[config.mk]
export PLATFORM = ihp-sg13g2
export DESIGN_NAME = axi4_wr_arbiter
export DESIGN_NICKNAME = d
export VERILOG_FILES = /design/src/rtl/axi4_wr_arbiter.sv
export SDC_FILE = /design/constraint.sdc
export NUM_CORES = 1
export LEC_CHECK = 0
export BUFFER_PORTS_ARGS = -buffer_cell sg13g2_buf_2
export CORE_MARGIN = 20
export CORE_UTILIZATION = 43
export DETAILED_ROUTE_END_ITERATION = 16
export PLACE_DENSITY = 0.88
export SYNTH_ARGS = -nofsm -noshare
export SYNTH_HDL_FRONTEND = slang
export SYNTH_SLANG_ARGS = --single-unit
[constraint.sdc]
create_clock -name ACLK -period 1.9 [get_ports ACLK]
set_input_delay 0.095 -clock ACLK [delete_from_list [all_inputs] [get_ports ACLK]]
set_output_delay 0.095 -clock ACLK [all_outputs]
set_load 0.005 [all_outputs]
[src/rtl/axi4_wr_arbiter.sv]
// Round-robin arbiter sharing one AXI4 write slave among NUM_M masters.
// A grant is held for a whole burst: AW, then all W beats, then the B response.
module axi4_wr_arbiter #(
  parameter int unsigned NUM_M      = 2,
  parameter int unsigned DATA_WIDTH = 32,
  parameter int unsigned ADDR_WIDTH = 16
) (
  input  logic                          ACLK,
  input  logic                          ARESET,
  input  logic [NUM_M-1:0]              m_awvalid,
  output logic [NUM_M-1:0]              m_awready,
  input  logic [NUM_M*ADDR_WIDTH-1:0]   m_awaddr,
  input  logic [NUM_M*8-1:0]            m_awlen,
  input  logic [NUM_M*3-1:0]            m_awsize,
  input  logic [NUM_M*DATA_WIDTH-1:0]   m_wdata,
  input  logic [NUM_M-1:0]              m_wvalid,
  input  logic [NUM_M-1:0]              m_wlast,
  output logic [NUM_M-1:0]              m_wready,
  output logic [NUM_M-1:0]              m_bvalid,
  output logic [NUM_M*2-1:0]            m_bresp,
  input  logic [NUM_M-1:0]              m_bready,
  output logic                          s_awvalid,
  output logic [ADDR_WIDTH-1:0]         s_awaddr,
  output logic [7:0]                    s_awlen,
  output logic [2:0]                    s_awsize,
  input  logic                          s_awready,
  output logic                          s_wvalid,
  output logic [DATA_WIDTH-1:0]         s_wdata,
  output logic                          s_wlast,
  input  logic                          s_wready,
  input  logic                          s_bvalid,
  input  logic [1:0]                    s_bresp,
  output logic                          s_bready,
  output logic [$clog2(NUM_M)-1:0]      grant_id,
  output logic                          busy
);

  localparam int unsigned IdW = $clog2(NUM_M);

  typedef enum logic [1:0] {StIdle, StAw, StW, StB} state_e;

  state_e         state_q, state_d;
  logic [IdW-1:0] grant_q, grant_d;
  logic [IdW-1:0] rr_ptr_q, rr_ptr_d;
  logic [7:0]     beat_cnt_q, beat_cnt_d;
  logic [7:0]     len_q, len_d;

  logic [ADDR_WIDTH-1:0] awaddr_a [NUM_M];
  logic [7:0]            awlen_a  [NUM_M];
  logic [2:0]            awsize_a [NUM_M];
  logic [DATA_WIDTH-1:0] wdata_a  [NUM_M];
  logic [1:0]            bresp_a  [NUM_M];

  for (genvar i = 0; i < NUM_M; i++) begin : g_slice
    assign awaddr_a[i]       = m_awaddr[i*ADDR_WIDTH +: ADDR_WIDTH];
    assign awlen_a[i]        = m_awlen[i*8 +: 8];
    assign awsize_a[i]       = m_awsize[i*3 +: 3];
    assign wdata_a[i]        = m_wdata[i*DATA_WIDTH +: DATA_WIDTH];
    assign m_bresp[i*2 +: 2] = bresp_a[i];
  end

  // First requester at or after rr_ptr, wrapping; depends on m_awvalid only.
  logic [IdW-1:0] pick;
  logic [IdW-1:0] idx;
  logic           any_req;

  always_comb begin
    pick    = rr_ptr_q;
    idx     = rr_ptr_q;
    any_req = 1'b0;
    for (int unsigned k = 0; k < NUM_M; k++) begin
      idx = IdW'((32'(rr_ptr_q) + k) % NUM_M);
      if (!any_req && m_awvalid[idx]) begin
        pick    = idx;
        any_req = 1'b1;
      end
    end
  end

  always_comb begin
    state_d    = state_q;
    grant_d    = grant_q;
    rr_ptr_d   = rr_ptr_q;
    beat_cnt_d = beat_cnt_q;
    len_d      = len_q;
    unique case (state_q)
      StIdle: begin
        if (any_req) begin
          grant_d = pick;
          state_d = StAw;
        end
      end
      StAw: begin
        if (s_awvalid && s_awready) begin
          len_d      = awlen_a[grant_q];
          beat_cnt_d = 8'd0;
          state_d    = StW;
        end
      end
      StW: begin
        if (s_wvalid && s_wready) begin
          beat_cnt_d = beat_cnt_q + 8'd1;
          if (s_wlast) state_d = StB;
        end
      end
      StB: begin
        if (s_bvalid && s_bready) begin
          rr_ptr_d = IdW'((32'(grant_q) + 32'd1) % NUM_M);
          state_d  = StIdle;
        end
      end
      default: state_d = StIdle;
    endcase
  end

  always_ff @(posedge ACLK or posedge ARESET) begin
    if (ARESET) begin
      state_q    <= StIdle;
      grant_q    <= '0;
      rr_ptr_q   <= '0;
      beat_cnt_q <= 8'd0;
      len_q      <= 8'd0;
    end else begin
      state_q    <= state_d;
      grant_q    <= grant_d;
      rr_ptr_q   <= rr_ptr_d;
      beat_cnt_q <= beat_cnt_d;
      len_q      <= len_d;
    end
  end

  // Handshake signals are gated by the registered state, so reset kills them at once.
  always_comb begin
    m_awready = '0;
    m_wready  = '0;
    m_bvalid  = '0;
    for (int unsigned k = 0; k < NUM_M; k++) bresp_a[k] = 2'b00;
    s_awvalid = 1'b0;
    s_wvalid  = 1'b0;
    s_wlast   = 1'b0;
    s_bready  = 1'b0;
    s_awaddr  = awaddr_a[grant_q];
    s_awlen   = awlen_a[grant_q];
    s_awsize  = awsize_a[grant_q];
    s_wdata   = wdata_a[grant_q];
    unique case (state_q)
      StAw: begin
        s_awvalid          = m_awvalid[grant_q];
        m_awready[grant_q] = s_awready;
      end
      StW: begin
        s_wvalid          = m_wvalid[grant_q];
        // Beat count terminates the burst even when the master never sends WLAST.
        s_wlast           = m_wlast[grant_q] | (beat_cnt_q == len_q);
        m_wready[grant_q] = s_wready;
      end
      StB: begin
        m_bvalid[grant_q] = s_bvalid;
        bresp_a[grant_q]  = s_bresp;
        s_bready          = m_bready[grant_q];
      end
      default: ;
    endcase
  end

  assign grant_id = grant_q;
  assign busy     = (state_q != StIdle);

endmodule

==> impl_metrics.py <==
metrics = {
    "sta": {
        "worst_pin_slew_ps": 308,
        "drv_fanout": 0,
        "fin_tns_setup_ps": 0,
        "whs_ps": 118,
        "skew_ps": 5.80,
        "min_period_ps": 1540,
        "slew_headroom_pct": 87.7,
        "fmax_mhz": 650,
        "drv_slew": 0,
        "rsz0062_at_grt": "no",
        "finalHoldViolCount": 0,
        "fin_crit_sh_pct": 81.0,
        "setup-violations-final": 0,
    },
    "setup_path": {
        "slowest_stage": "buf_1",
        "cp_num_buf_inv": 4,
        "critical-path-max-stage-delay_ps": 270,
        "critPathKind": "flip-flop to primary output",
        "path_max_fanout": 8,
        "start_kind": "flip-flop",
        "required_ps": 1800,
        "cp-end-kind": "primary output",
        "cp_top_family": "buffers and inverters",
        "critPathArrivalTime_ps": 1440,
        "crit_chain": "buf_1 -> buf_1 -> buf_1 -> mux2_1 -> buf_2",
        "path_common_cell": "buf_1",
    },
    "floorplanning": {
        "fp-row-count": 22,
        "nWellTaps": 0,
        "coreArea_sq_um": 7340,
        "io_pins": 208,
        "die_x_um": 129,
        "dieArea_sq_um": 16600,
        "initial_core_util_pct": 46.2,
        "die_h_um": 129,
    },
    "routing": {
        "drtIter0Drc": 110,
        "drc": 0,
        "vias_per_cell": 5.46,
        "antenna_left": 0,
        "dr.pass1.iters": 6,
        "vias": 2270,
        "detail_route.wl_per_cell_um": 32.2,
        "wirelength_mm": 13.4,
    },
    "logic_synthesis": {
        "syn-instance-count": 201,
        "synth.area.top_cells": "mux2_1, dfrbpq_1, xor2_1",
        "ys_warn_count": 1,
        "synth.distinct_cells": 30,
        "yosys.area.top_type_share_pct": 36.9,
        "yosys.area.top_type": "mux2_1",
        "synth_seq_area_share_pct": 28.9,
        "synth_area_sq_um": 3390,
        "syn_nets": 334,
        "syn_area_per_cell_sq_um": 16.9,
        "synth-seq-cells": 20,
    },
    "clock_tree": {
        "cts_resized": 0,
        "cts_tree": "done",
        "cts_sinks": 20,
        "clk_latency_ps": 180,
        "clk_pin_slew_ps": 40,
        "cts_setup_buffers": 0,
        "htree_levels": 2,
        "cts-buffers-inserted": 5,
        "postCtsHoldBufs": 0,
        "cts_root_buffer": "buf_4",
        "cts_max_path_buffers": 2,
    },
    "placed_design": {
        "portBuffers": 207,
        "place.gp.congestion": 0.751,
        "hpwl_mm": 12.0,
    },
    "pwr": {
        "clockPowerShare_pct": 7.1,
        "powerDensity_nw_per_um2": 479,
        "combinationalPowerShare_pct": 58.8,
        "max-vdd-ir-drop_uv": 3950,
        "pwr-share-seq_pct": 34.1,
        "p_int_w": 0.00173,
        "p_switching_w": 0.000789,
        "swShare_pct": 31.3,
        "leakagePower_nw": 174,
    },
    "outcome": {
        "status": "finished, final reports clean",
    },
    "cells_and_area": {
        "fillers": 340,
        "nets": 551,
        "diodes": 0,
        "syn_to_final_growth_pct": 55.3,
        "layout-drive-gt1-share_pct": 51.9,
    },
    "grt": {
        "grt_pass1_wl_mm": 18.3,
        "first_global_vias": 2265,
        "grt_usage_pct": 10.6,
        "grt-ovfl-total": 0,
        "antenna_found_initial": 0,
        "grt_max_degree": 9,
    },
    "hold_path": {
        "holdCritPathClass": "primary input to flip-flop",
    },
    "run": {
        "drv_cap": 0,
    },
}
==> placed cells by master (no fill, tap or decap) <==
cell type	instances
a21o_1	1
a21oi_1	2
a221oi_1	2
a22oi_1	4
and2_1	4
and3_1	2
and4_1	2
buf_1	18
buf_2	207
buf_4	5
dfrbpq_1	20
inv_1	9
mux2_1	69
mux2_2	2
nand2_1	7
nand2b_1	5
nand2b_2	1
nand3_1	9
nand3b_1	3
nand4_1	4
nor2_1	9
nor2b_1	4
nor2b_2	1
nor3_1	3
nor4_1	2
o21ai_1	12
or2_1	1
xor2_1	8
==> cells by family after synthesis <==
| logic type | Yosys count | synth area share [%] |
|---|---|---|
| muxes | 71 | 38.1 |
| and+or+nand+nor | 57 | 15.8 |
| buffers and inverters | 24 | 7.49 |
| AOI/OAI and AO/OA | 21 | 6.26 |
| DFF | 20 | 28.9 |
| xor gates and xnor gates | 8 | 3.42 |
==> Yosys cell counts, drive strengths merged <==
cell and number:
nand4 4, nor2b 5, nor4 2, buf 15
or2 1, a22oi 4, nor2 9, nand3 9
o21ai 12, a221oi 2, xor2 8, a21oi 2
mux2 71, and4 2, dfrbpq 20, nand3b 3
a21o 1, and3 2, and2 4, inv 9
nand2 7, nor3 3, nand2b 6
==> final cells by class <==
| type | instances | area (sq um) | area share [%] |
|---|---|---|---|
| clock buffers | 5 | 72.6 | 1.38 |
| inverters | 9 | 49.0 | 0.930 |
| multi-input cells | 157 | 2160 | 41.0 |
| flip-flops and latches | 20 | 980 | 18.6 |
| repair buffers | 225 | 2010 | 38.1 |
==> power by group through the flow <==
stage | Combinational [W] | Clock [W] | Sequential, W
after detailed placement | 0.00147 | 0 | 0.000866
after global placement | 0.00144 | 0 | 0.000861
after floorplan | 0.000998 | 0 | 0.000841
after global routing | 0.00158 | 0.000197 | 0.000874
after CTS | 0.00148 | 0.000183 | 0.000863
final | 0.00148 | 0.000178 | 0.000860
==> metal layers <==
metal	vias up	track usage, %	wire (um)
Metal5	-	0	17
Metal1	1167	-	-
Metal2	1028	25.4	6710
Metal4	4	0.259	292
Metal3	71	17.6	6370
==> flip-flops by register name, summed over array words and instances (netlist names) <==
register,flops
beat_cnt_q,8
grant_id,1
len_q,8
rr_ptr_q,1
state_q,2
==> worst reg2reg max path, stage delays in order (launching register included) <==
cell and delay [ps]:
dfrbpq_1 230, buf_1 190, buf_1 230, buf_1 270
mux2_1 230, mux2_1 110
==> through the flow <==
step                      total power [W]  std cells  cell area, sq um  utilization (%)  setup WS (ps)
after floorplan                   0.00184        201              3390                -            927
after global placement            0.00230        411              5190             70.7            629
after detailed placement          0.00234        411              5190             70.7            524
after CTS                         0.00253        416              5270             71.7            350
after global routing              0.00265        416              5270             71.7            270
final                             0.00252        416              5270             71.7            361
==> final timing paths <==
kind | start | slack [ps] | cells after the start | end
min in group asynchronous | ARESET | 280 | 2 | beat_cnt_q[3]
max reg2reg | grant_id | 500 | 5 | len_q[2]
max | grant_id | 360 | 5 | s_awlen[2]
min | m_awvalid[1] | 120 | 3 | grant_id
max in group asynchronous | ARESET | 1360 | 3 | len_q[4]
min reg2reg | rr_ptr_q | 310 | 2 | rr_ptr_q
(Power assumes the default switching activity.)
